**src/rtl/pipeline_solver.sv**
```systemverilog
// Recovers A and R from X = A*B + C by computing (X - C) / B with a
// 14-step restoring divider; results are held until the next accepted start.
module pipeline_solver (
    input  logic        clk,
    input  logic        rst,
    input  logic        start,
    input  logic [13:0] X,
    input  logic [9:0]  B,
    input  logic [9:0]  C,
    output logic [9:0]  A,
    output logic [9:0]  R,
    output logic        busy,
    output logic        done,
    output logic [1:0]  err
);

    typedef enum logic [1:0] {IDLE, CHECK, DIV, DONE} state_t;

    localparam logic [1:0] ERR_OK    = 2'b00;
    localparam logic [1:0] ERR_DIV0  = 2'b01;
    localparam logic [1:0] ERR_UNDER = 2'b10;
    localparam logic [1:0] ERR_OVER  = 2'b11;

    state_t      state_reg, state_next;
    logic [13:0] x_reg;
    logic [9:0]  b_reg;
    logic [9:0]  c_reg;
    logic [13:0] d_reg;
    logic [14:0] rem_reg;
    logic [13:0] quo_reg;
    logic [3:0]  cnt_reg;
    logic [9:0]  a_reg;
    logic [9:0]  r_reg;
    logic [1:0]  err_reg;

    logic [14:0] rem_shift;
    logic [14:0] rem_next;
    logic [13:0] quo_next;
    logic        q_bit;
    logic        underflow;
    logic        overflow;

    // One restoring-division step; rem_reg[14] is folded in so the compare
    // stays correct over the full 15-bit partial remainder.
    always_comb begin
        rem_shift = {rem_reg[13:0], d_reg[13]};
        q_bit     = rem_reg[14] | (rem_shift >= {5'd0, b_reg});
        rem_next  = q_bit ? (rem_shift - {5'd0, b_reg}) : rem_shift;
        quo_next  = {quo_reg[12:0], q_bit};
        overflow  = |quo_next[13:10];
        underflow = x_reg < {4'd0, c_reg};
    end

    always_comb begin
        state_next = state_reg;
        case (state_reg)
            IDLE:    if (start) state_next = CHECK;
            CHECK:   state_next = ((b_reg == 10'd0) || underflow) ? DONE : DIV;
            DIV:     if (cnt_reg == 4'd0) state_next = DONE;
            DONE:    state_next = IDLE;
            default: state_next = IDLE;
        endcase
    end

    always_ff @(posedge clk or negedge rst) begin
        if (!rst) begin
            state_reg <= IDLE;
        end else begin
            state_reg <= state_next;
        end
    end

    always_ff @(posedge clk or negedge rst) begin
        if (!rst) begin
            x_reg   <= '0;
            b_reg   <= '0;
            c_reg   <= '0;
            d_reg   <= '0;
            rem_reg <= '0;
            quo_reg <= '0;
            cnt_reg <= '0;
            a_reg   <= '0;
            r_reg   <= '0;
            err_reg <= ERR_OK;
        end else begin
            case (state_reg)
                IDLE: begin
                    if (start) begin
                        x_reg   <= X;
                        b_reg   <= B;
                        c_reg   <= C;
                        a_reg   <= '0;
                        r_reg   <= '0;
                        err_reg <= ERR_OK;
                    end
                end
                CHECK: begin
                    if (b_reg == 10'd0) begin
                        err_reg <= ERR_DIV0;
                    end else if (underflow) begin
                        err_reg <= ERR_UNDER;
                    end else begin
                        d_reg   <= x_reg - {4'd0, c_reg};
                        rem_reg <= '0;
                        quo_reg <= '0;
                        cnt_reg <= 4'd13;
                    end
                end
                DIV: begin
                    d_reg   <= {d_reg[12:0], 1'b0};
                    rem_reg <= rem_next;
                    quo_reg <= quo_next;
                    if (cnt_reg == 4'd0) begin
                        // Remainder is always below B, so its low 10 bits are exact.
                        a_reg   <= overflow ? 10'd1023 : quo_next[9:0];
                        r_reg   <= rem_next[9:0];
                        err_reg <= overflow ? ERR_OVER : ERR_OK;
                    end else begin
                        cnt_reg <= cnt_reg - 4'd1;
                    end
                end
                default: begin
                end
            endcase
        end
    end

    assign A    = a_reg;
    assign R    = r_reg;
    assign err  = err_reg;
    assign busy = (state_reg == CHECK) || (state_reg == DIV);
    assign done = (state_reg == DONE);

endmodule

```
**config.mk**
```make
export PLATFORM = asap7
export DESIGN_NAME = pipeline_solver
export DESIGN_NICKNAME = d
export VERILOG_FILES = /design/src/rtl/pipeline_solver.sv
export SDC_FILE = /design/constraint.sdc
export NUM_CORES = 1
export LEC_CHECK = 0
export ABC_AREA = 1
export BUFFER_PORTS_ARGS = -buffer_cell BUFx3_ASAP7_75t_R
export CORE_ASPECT_RATIO = 1.25
export CORE_MARGIN = 1.2
export CORE_UTILIZATION = 55
export CORNER = TC
export CTS_BUF_LIST = BUFx16f_ASAP7_75t_R
export CTS_CLUSTER_SIZE = 30
export DETAILED_ROUTE_END_ITERATION = 12
export PLACE_DENSITY = 0.76
export SYNTH_ARGS = -nofsm -noshare
export SYNTH_HDL_FRONTEND = slang
export SYNTH_SLANG_ARGS = --single-unit
export TNS_END_PERCENT = 10
```
**constraint.sdc**
```tcl
# times in ps, capacitances in fF
create_clock -name clk -period 850 [get_ports clk]
set_input_delay 42.5 -clock clk [delete_from_list [all_inputs] [get_ports clk]]
set_output_delay 42.5 -clock clk [all_outputs]
set_load 0.5 [all_outputs]
```
Word level (Yosys, flattened, before mapping)

Cells that the tools add are included.

Latch bits: 0
Bits in read-only memories: 0
Input port bits: 37
Memories: 0
Register bits: 104
Bits in writable memories: 0

$mul: 0
$lt $le $gt $ge: 2
Reduce and logical (&&, ||, !) cells: 15
Div/mod/pow operators: 0
Bitwise logic cells: 1
Add/sub/neg operators: 3
Shift-type cells: 0
Equality and inequality tests: 9
Multiplexer cells: 30

Operator list:

| kind                 | number |
|---|---|
| $mux W15             | 3 |
| $mux W10             | 4 |
| $pmux W10 S2         | 2 |
| $pmux W15 S2         | 1 |
| $mux W14             | 2 |
| $pmux W14 S2         | 1 |
| $mux W13             | 2 |
| $pmux W13 S2         | 1 |
| $ge A15 B10 Y1       | 1 |
| $sub A15 B10 Y15     | 1 |
| $lt A14 B10 Y1       | 1 |
| $mux W2              | 7 |
| $sub A14 B10 Y14     | 1 |
| $mux W4              | 3 |
| $logic_not A10 Y1    | 1 |
| $ne A2 B2 Y1 const B | 5 |
| $pmux W2 S4          | 1 |
| $pmux W4 S2          | 1 |
| $reduce_and A4 Y1    | 2 |
| $pmux W2 S3          | 1 |
| $reduce_and A3 Y1    | 2 |
| $eq A2 B2 Y1 const B | 2 |
| $logic_not A4 Y1     | 1 |
| $reduce_and A2 Y1    | 2 |
| other kinds (10)     | 12 |

Depth between registers and ports, before layout

Gate-level depths: netlist of the first run.

Depth after elaboration: 5
Gate-level depth with buffers: 12
Gate-level depth less buffers: 12

Worst setup path after synthesis of the first run

No wires, ideal clock.

Path type: reg2reg
Start point: register x_reg[0]
End point: register d_reg[10]
Library setup time: 20.8 ps
Stages on the path, launching flop included: 11
Data required time: 829.2 ps
Arrival: 310.8 ps
Clock period less this slack: 331.6 ps
Path buffers: 1
Path slack: 518.4 ps
Path through: DFFASRHQNx1 > INVx1 > NOR2x1 > FAx1 > AND3x1 > OAI21x1 > OAI21x1 > AOI21x1 > BUFx3 > AND2x2 > NOR2x2

Word-level cells in the longest chain between the ends: 4
Elaborated cells on any way between the ends: 7

Ends and longest elaborated chain:

| element                  | line | RTL |
|---|---|---|
| start: declaration       | 25   | `logic [13:0] x_reg;` |
| start signal: assignment | 75   | `x_reg <= '0;` |
| start signal: assignment | 89   | `x_reg <= X;` |
| $sub A14 B10 Y14         | 103  | `d_reg <= x_reg - {4'd0, c_reg};` |
| $mux W14                 | 100  | `end else if (underflow) begin` |
| $mux W14                 | 98   | `if (b_reg == 10'd0) begin` |
| $pmux W14 S2             | 86   | `case (state_reg)` |
| end signal: assignment   | 103  |  |
| end signal: assignment   | 110  | `d_reg <= {d_reg[12:0], 1'b0};` |
| end: declaration         | 28   | `logic [13:0] d_reg;` |

Several ways; a longest one is shown, not always the timed one. The select of a mux whose other input is x is not followed.
A chain may end at the register's enable or synchronous reset.

Final worst setup path of the first run

Start point: register state_reg[0]
End point: register a_reg[5] (netlist: A[5])

Word-level cells in the longest chain between the ends: 3
Elaborated cells on any way between the ends: 7

Ends and longest elaborated chain:

| element                                                             | line | RTL |
|---|---|---|
| start: declaration                                                  | 24   | `state_t state_reg, state_next;` |
| start signal: assignment                                            | 69   | `state_reg <= state_next;` |
| $eq A2 B2 Y1 / $logic_not A2 Y1 (equally long branches)             | 86   |  |
| $ne A2 B2 Y1 (no line) / $reduce_bool A2 Y1 (equally long branches) | n/a  |  |
| $reduce_and A3 Y1 (no line)                                         | n/a  |  |
| end signal: assignment                                              | 115  | `a_reg <= overflow ? 10'd1023 : quo_next[9:0];` |
| end: declaration                                                    | 32   | `logic [9:0] a_reg;` |

Several ways; a longest one is shown, not always the timed one.

==> flow_summary.json, run 1 <==
{
  "fin_cells": 967,
  "synth_top_cell_by_area": "DFFASRHQNx1",
  "port_buffers": 60,
  "crit_start": "state_reg[0]$_DFFE_PN0P_",
  "final_util_pct": 64.1,
  "critical_path_required_ps": 875,
  "synth_most_common_cell": "INVx1",
  "reg2regPathDepth": 9,
  "avgViaCountPerCell": 6.26,
  "grt_max_degree": 69,
  "cts.htree.levels": 3,
  "setup.worst_path.start_class": "flop",
  "crit_slowest_cell": "DFFASRHQNx1",
  "arrival_ps": 617,
  "drc": 0,
  "clkTransAtPathRegs_ps": 14,
  "crit_chain": "INVx2, NOR2x2, INVx1, BUFx3, AO21x2, AND3x1, INVx2, NOR2x2, AOI22x1",
  "cts_root_buf": "BUFx16f",
  "via_count": 6051,
  "cts_buffers": 9,
  "detail_route.iter0.violations": 96,
  "clk_path_buf_depth": 2,
  "synth_area_leaders": "DFFASRHQNx1, NOR2x1, NAND2x1",
  "slew_headroom_pct": 23.4,
  "largest_reg_flops": 15,
  "rsz0062_at_grt": "false",
  "hold_viol_final": 0,
  "grt_pass1_wl_mm": 2.73,
  "dpl_cell_area_sq_um": 107,
  "grt-ovfl-total": 0,
  "fin_crit_sh_pct": 69.7,
  "gp_congestion": 0.586,
  "m4WireLength_um": 137,
  "drt_wl_total_mm": 1.60,
  "placedCellCount": 952,
  "synth_commonest_cells": "INVx1, DFFASRHQNx1, NOR2x1",
  "worstMarginPinSlew_ps": 245,
  "syn_area_sq_um": 96.1,
  "finClkSkew_ps": 4.98,
  "dieWidth_um": 14.2,
  "outcome": "finished clean",
  "rows": 54,
  "yosysWarnings": 1,
  "r2r_setup_slack_ps": 258,
  "reg2reg_to": "A[5]$_DFFE_PN0P_",
  "drv_slew": 0,
  "syn_to_final_growth_pct": 14.5,
  "async_flop_share_pct": 100,
  "start_util_pct": 56.0,
  "cpPeakStageDelay_ps": 122,
  "clkLatencyLatePin_ps": 50,
  "post-cts-setup-buffers": 0,
  "holdBufCountCts": 0,
  "first_global_vias": 5868,
  "post_cts_resized": 0,
  "synth_top_area_share_pct": 41.0,
  "nNetsFinal": 894,
  "avgSynthCellArea_sq_um": 0.135,
  "setup_violations": 0,
  "die_h_um": 17.2,
  "synthFlopType": "DFFASRHQNx1",
  "drive_above_1_share_pct": 18.7,
  "wl_per_cell_um": 1.65,
  "final_area_sq_um": 110,
  "cts_tree": "done",
  "ant_nets": 0,
  "cts_sinks": 104,
  "timing.rr.start": "state_reg[0]$_DFFE_PN0P_",
  "coreArea_sq_um": 172,
  "endpoint": "A[5]$_DFFE_PN0P_",
  "setup_tns_ps": 0,
  "die_area_sq_um": 244,
  "synth-seq-area-share_pct": 41.0,
  "ys_ff_latch": 104,
  "routedLengthm2_um": 587,
  "fmax_mhz": 1690,
  "post-route-min-period_ps": 592,
  "dp_hpwl_mm": 1.27,
  "grt_usage_pct": 8.40,
  "synth_cell_types": 36,
  "netlist_instances": 709,
  "cp_max_fo": 21,
  "hold_path_class": "in2async",
  "path_class": "reg2reg",
  "diodes": 0,
  "pin_count": 61,
  "route.m3.wl_um": 831,
  "dr.pass1.iters": 6,
  "maxCapViolCount": 0,
  "endpoint_kind": "flop"
}
-- worst max-delay path: cells and delay by family, from the launching register on --
family                 cells  cell delay, ps
AO/OA/AOI/OAI              2              71
buffers and inverters      4             187
AND/OR/NAND/NOR            3             177
flip-flops                 1             122
-- layout make-up --
class,count,area [sq um]
tap,108,3.15
clock buffer,9,2.89
tie,104,4.55
clock inverter,6,0.467
multi-input combinational,456,48.7
fill,916,61.7
timing repair buffer,63,5.51
sequential,104,39.4
inverter,117,5.28
-- worst min path at each step --
| stage | startpoint | endpoint | slack, ps |
|---|---|---|---|
| after floorplan | rst | A[0]$_DFFE_PN0P_ | 21 |
| after global placement | quo_reg[12]$_DFFE_PN0P_ | quo_reg[12]$_DFFE_PN0P_ | 56 |
| after detailed placement | d_reg[5]$_DFFE_PN0P_ | d_reg[5]$_DFFE_PN0P_ | 58 |
| after CTS | rst | A[7]$_DFFE_PN0P_ | 6 |
| after global routing | rst | A[7]$_DFFE_PN0P_ | 7 |
| final | rst | A[7]$_DFFE_PN0P_ | 5 |
-- layer usage --
layer | GRT usage (%) | part of all wire, % | up-vias
M3 | 17.4 | 52 | 283
M7 | 0 | 0 | -
M4 | 2.32 | 8.6 | 42
M5 | 2.22 | 2.7 | 0
M1 | - | - | 2409
M6 | 0 | 0 | 0
M2 | 19.1 | 37 | 3317
-- stage by stage --
stage | worst slack (ps) | hold slack (ps)
4_1_cts | 259 | 6.05
3_3_place_gp | 274 | 56.1
5_1_grt | 231 | 7.03
2_1_floorplan | 518 | 21.3
6_report | 258 | 4.91
3_5_place_dp | 262 | 57.6
-- logic make-up after synthesis --
logic type	synth area share (%)
other cells	0.0455
compound gates	19.9
simple gates	23.8
fa+ha+maj	0.425
buf+inv	8.23
flops	41.0
xor+xnor	6.53
-- placed cells by master (no fill, tap or decap), types with 9 or more instances in the layout --
| master | netlist | routed |
|---|---|---|
| INVx1 | 109 | 110 |
| DFFASRHQNx1 | 104 | 104 |
| TIEHIx1 | 1 | 104 |
| NOR2x1 | 92 | 92 |
| NAND2x1 | 78 | 78 |
| BUFx3 | 11 | 63 |
| AO21x1 | 57 | 57 |
| OAI21x1 | 46 | 46 |
| AOI21x1 | 38 | 38 |
| AND3x1 | 22 | 22 |
| XOR2x2 | 21 | 21 |
| XNOR2x2 | 17 | 17 |
| NAND3x1 | 13 | 13 |
| OA21x2 | 12 | 12 |
| AND2x2 | 12 | 12 |
| AOI22x1 | 11 | 11 |
| BUFx16f | 0 | 9 |
Power of run 1 is left out: the tool's default activity adds up to more than one toggle a clock period on the data nets, which glitch-free logic cannot reach.
==> inputs of run 2 (changes only) <==
Settings changed: PLACE_DENSITY 0.76 to 0.79.
Clock period 850 ps to 520 ps, I/O delays scaled along.
==> flow_summary.json, run 2 (synthesized netlist as in run 1, its figures left out) <==
{
  "grt-ovfl-total": 0,
  "clkLatencyLatePin_ps": 50,
  "syn_to_final_growth_pct": 17.4,
  "fin_crit_sh_pct": 77.7,
  "setup_violations": 0,
  "nNetsFinal": 933,
  "drt_wl_total_mm": 1.65,
  "start_util_pct": 56.0,
  "outcome": "finished, violations left",
  "coreArea_sq_um": 172,
  "cts_sinks": 104,
  "grt_pass1_wl_mm": 2.78,
  "fmax_mhz": 2470,
  "cts.htree.levels": 3,
  "crit_slowest_cell": "DFFASRHQNx1",
  "setup.worst_path.start_class": "flop",
  "maxCapViolCount": 0,
  "via_count": 6241,
  "setup_tns_ps": 0,
  "critical_path_required_ps": 540,
  "finClkSkew_ps": 4.76,
  "violations": "hold timing",
  "rows": 54,
  "dp_hpwl_mm": 1.27,
  "post-cts-setup-buffers": 0,
  "clkTransAtPathRegs_ps": 12,
  "cts_root_buf": "BUFx16f",
  "cts_tree": "done",
  "avgViaCountPerCell": 6.21,
  "cp_max_fo": 11,
  "rsz0062_at_grt": "false",
  "crit_chain": "INVx1, NOR2x1, AOI21x1, AOI21x1, NAND2x1, INVx1, NAND3x1, NAND2x1, OAI22x1",
  "m4WireLength_um": 115,
  "die_area_sq_um": 244,
  "dr.pass1.iters": 4,
  "worstMarginPinSlew_ps": 273,
  "final_cell_mix": "INVx1, DFFASRHQNx1, TIEHIx1",
  "multi_input_area_sq_um": 48.7,
  "clk_path_buf_depth": 2,
  "detail_route.iter0.violations": 109,
  "top_layer": "M5",
  "dieWidth_um": 14.2,
  "first_global_vias": 6077,
  "path_class": "reg2reg",
  "register_area_sq_um": 39.4,
  "holdWs_ps": -0.277,
  "ant_nets": 0,
  "drive_above_1_share_pct": 22.1,
  "grt_max_degree": 70,
  "diodes": 0,
  "routedLengthm2_um": 629,
  "wl_per_cell_um": 1.64,
  "slew_headroom_pct": 14.6,
  "hold_viol_final": 1,
  "largest_reg_flops": 15,
  "die_h_um": 17.2,
  "arrival_ps": 424,
  "pin_count": 61,
  "final.fill_count": 858,
  "grt_usage_pct": 8.64,
  "endpoint_kind": "flop",
  "hold_path_class": "in2async",
  "port_buffers": 60,
  "post-route-min-period_ps": 404,
  "drc": 0,
  "drv_slew": 0,
  "final_common_cell": "INVx1",
  "cts_buffers": 9,
  "route.m3.wl_um": 854,
  "cpPeakStageDelay_ps": 75,
  "gp_congestion": 0.560
}
[run 2: cell count changes in the layout (fill, tap and decap cells not counted), sizes merged]
cell  before  now
BUF       72  111
INV      123  122
[run 2: layout make-up]
type	count	share of cell area (%)
tie	104	4.04
tap	108	2.79
sequential	104	35.0
inverter	117	4.68
clock buffer	9	2.56
clock inverter	5	0.297
timing repair buffer	102	7.48
multi-input combinational	456	43.2
[run 2: routing by layer]
metal	vias up	track usage [%]
M1	2485	-
M2	3433	19.7
M3	279	17.6
M4	44	1.97
M5	0	2.93
M6	0	0
M7	-	0
[run 2: worst paths after layout]
kind                                        startpoint                       to  cells past startpoint  slack (ps)
worst min register to register    d_reg[5]$_DFFE_PN0P_     d_reg[5]$_DFFE_PN0P_                      1          56
worst min-delay path                               rst     b_reg[5]$_DFFE_PN0P_                      1        -0.3
max in group asynchronous                          rst         A[3]$_DFFE_PN0P_                      2         388
min in group clk                                  C[3]     c_reg[3]$_DFFE_PN0P_                      3          13
worst max register to register  rem_reg[7]$_DFFE_PN0P_  rem_reg[12]$_DFFE_PN0P_                      9         116
worst max-delay path            rem_reg[7]$_DFFE_PN0P_  rem_reg[12]$_DFFE_PN0P_                      9         116
[run 2: critical path: cells and delay by family (launching register included)]
family / cells / cell delay [ps]
and+or+nand+nor: 4 / 184
DFF: 1 / 75
AOI/OAI and AO/OA: 3 / 70
buffers and inverters: 2 / 43
[run 2: what timing repair did]
| action | in CTS | in global routing |
|---|---|---|
| hold endpoints to repair | 34 | 0 |
| gates resized for setup | 0 | 0 |
| hold buffers | 34 | 0 |
[run 2: per-stage QoR]
stage	worst slack, ps	cell area (sq um)	std cells	utilization (%)	hold WS, ps
after floorplan	188	101	812	-	4.84
after global placement	128	107	957	62.4	49.2
after detailed placement	125	107	957	62.4	49.3
after CTS	119	113	1005	65.7	10.4
after global routing	101	113	1005	65.7	6.52
final	116	113	1005	65.7	-0.277
Power of run 2 is left out for the same reason.
==> inputs of run 3 (changes only) <==
Settings changed: ABC_AREA 1 to 0, PLACE_DENSITY 0.79 to 0.76.
Clock period 520 ps to 385 ps, I/O delays scaled along.
==> flow_summary.json, run 3 <==
{
  "avgSynthCellArea_sq_um": 0.149,
  "setup.worst_path.start_class": "flop",
  "grt_usage_pct": 8.83,
  "rows": 52,
  "synth_commonest_cells": "DFFASRHQNx1, INVx1, AO21x1",
  "final.fill_count": 807,
  "slew_headroom_pct": 36.7,
  "grt-ovfl-total": 0,
  "drive_above_1_share_pct": 31.6,
  "cts_tree": "done",
  "rsz0062_at_grt": "false",
  "crit_chain": "INVx1, AND2x2, FAx1, INVx1, MAJx2, AO211x2, AOI211x1, OA31x2, OA211x2, AO221x1",
  "cpPeakStageDelay_ps": 60,
  "dr.pass1.iters": 4,
  "first_global_vias": 5802,
  "synthFlopType": "DFFASRHQNx1",
  "crit_slowest_cell": "DFFASRHQNx1",
  "synth_area_leaders": "DFFASRHQNx1, AO21x1, NOR2x1",
  "async_flop_share_pct": 100,
  "syn_to_final_growth_pct": 19.7,
  "hold_path_class": "in2async",
  "post-route-min-period_ps": 375,
  "hold_viol_final": 0,
  "setup_violations": 0,
  "avgViaCountPerCell": 6.80,
  "multi_input_area_sq_um": 42.9,
  "cp_max_fo": 18,
  "pin_count": 61,
  "port_buffers": 60,
  "ir_drop_mv": 10.3,
  "ys_ff_latch": 104,
  "register_area_sq_um": 39.4,
  "netlist_instances": 593,
  "die_area_sq_um": 228,
  "synth_most_common_cell": "DFFASRHQNx1",
  "dp_hpwl_mm": 1.21,
  "coreArea_sq_um": 158,
  "synth_top_area_share_pct": 44.5,
  "post_cts_resized": 0,
  "final_cell_mix": "DFFASRHQNx1, TIEHIx1, INVx1, BUFx3, AO21x1",
  "crit_buf_inv": 2,
  "leakage_nw": 67.9,
  "syn_area_sq_um": 88.6,
  "diodes": 0,
  "synth-seq-area-share_pct": 44.5,
  "post-cts-setup-buffers": 0,
  "nNetsFinal": 825,
  "drc": 0,
  "holdWs_ps": 2.42,
  "die_h_um": 16.6,
  "power_density_nw_per_um2": 22700,
  "arrival_ps": 416,
  "grt_max_degree": 69,
  "drt_wl_total_mm": 1.63,
  "finClkSkew_ps": 5.52,
  "cts_buffers": 9,
  "holdBufCountCts": 35,
  "drv_slew": 0,
  "largest_reg_flops": 15,
  "detail_route.iter0.violations": 171,
  "endpoint_kind": "flop",
  "wl_per_cell_um": 1.82,
  "fmax_mhz": 2670,
  "cts_root_buf": "BUFx16f",
  "path_class": "reg2reg",
  "synth_cell_types": 42,
  "clkLatencyLatePin_ps": 50,
  "setup_tns_ps": 0,
  "fin_crit_sh_pct": 97.4,
  "dieWidth_um": 13.8,
  "cpMostUsedCell": "INVx1",
  "grt_pass1_wl_mm": 2.71,
  "clk_path_buf_depth": 2,
  "yosysWarnings": 1,
  "cts_sinks": 104,
  "worstMarginPinSlew_ps": 203,
  "maxCapViolCount": 0,
  "cts.htree.levels": 3,
  "outcome": "finished clean",
  "synth_top_cell_by_area": "DFFASRHQNx1",
  "ant_nets": 0,
  "critical_path_required_ps": 426,
  "via_count": 6088,
  "start_util_pct": 55.9,
  "gp_congestion": 0.578,
  "path_delay_family": "compound AO/OA/AOI/OAI gates",
  "clkTransAtPathRegs_ps": 13
}
[run 3: cell count changes in the layout (fill, tap and decap cells not counted), sizes merged, moves of 21 or more]
cell / previous run / this run
OAI21: 46 / 9
NOR2: 97 / 45
AOI21: 38 / 15
INV: 122 / 83
NAND2: 82 / 22
OA211: 0 / 21
[run 3: cells by family after synthesis]
| logic type | share of synthesized area, % |
|---|---|
| xor+xnor | 7.22 |
| buf+inv | 7.06 |
| flops | 44.5 |
| other cells | 0.0494 |
| compound gates | 24.3 |
| fa+ha+maj | 1.94 |
| simple gates | 14.9 |
[run 3: layer usage]
metal | up-vias | GRT usage [%] | wire length [um] | share of wire [%]
M6 | 0 | 0 | 0 | 0
M4 | 46 | 2.07 | 137 | 8.4
M2 | 3384 | 18.7 | 556 | 34
M7 | - | 0 | 0 | 0
M3 | 352 | 19.6 | 891 | 55
M5 | 0 | 2.45 | 43 | 2.6
M1 | 2306 | - | - | -
[run 3: final timing paths]
kind,startpoint,endpoint,slack [ps],cells after the start
max in group asynchronous,rst,rem_reg[10]$_DFFE_PN0P_,246,3
min,rst,R[5]$_DFFE_PN0P_,2,2
min in group clk,X[8],x_reg[8]$_DFFE_PN0P_,5,3
max,c_reg[0]$_DFFE_PN0P_,d_reg[13]$_DFFE_PN0P_,10,10
max reg2reg,c_reg[0]$_DFFE_PN0P_,d_reg[13]$_DFFE_PN0P_,10,10
min reg2reg,A[4]$_DFFE_PN0P_,A[4]$_DFFE_PN0P_,57,1
[run 3: area by class of cell]
| class | instances | share of cell area [%] |
|---|---|---|
| sequential | 104 | 37.2 |
| timing repair buffer | 111 | 8.78 |
| inverter | 76 | 3.18 |
| clock inverter | 7 | 0.550 |
| tap | 104 | 2.86 |
| clock buffer | 9 | 2.72 |
| multi-input combinational | 380 | 40.4 |
| tie | 104 | 4.29 |
[run 3: worst register-to-register path, stage delays in order (launching register included)]
cell and delay, ps:
DFFASRHQNx1 60, INVx1 12, AND2x2 24, FAx1 23, INVx1 17, MAJx2 27, AO211x2 33, AOI211x1 33
OA31x2 53, OA211x2 54, AO221x1 31
[run 3: through the flow]
step | setup slack (ps) | utilization [%] | instances | power [W] | area [sq um]
after CTS | 12.0 | 66.9 | 895 | 0.00241 | 106
after global placement | 20.9 | 63.1 | 844 | 0.00208 | 100
after floorplan | 24.5 | - | 696 | 0.00193 | 93.1
after detailed placement | 18.8 | 63.1 | 844 | 0.00210 | 100
final | 9.84 | 66.9 | 895 | 0.00241 | 106
after global routing | 2.39 | 66.9 | 895 | 0.00250 | 106
[run 3: report_power, final]
part           switching (W)  internal [W]  leakage (nW)
clock network       0.000130      0.000169          5.27
logic               0.000676      0.000762          45.4
registers           0.000157      0.000514          17.3
(Power assumes the default switching activity.)
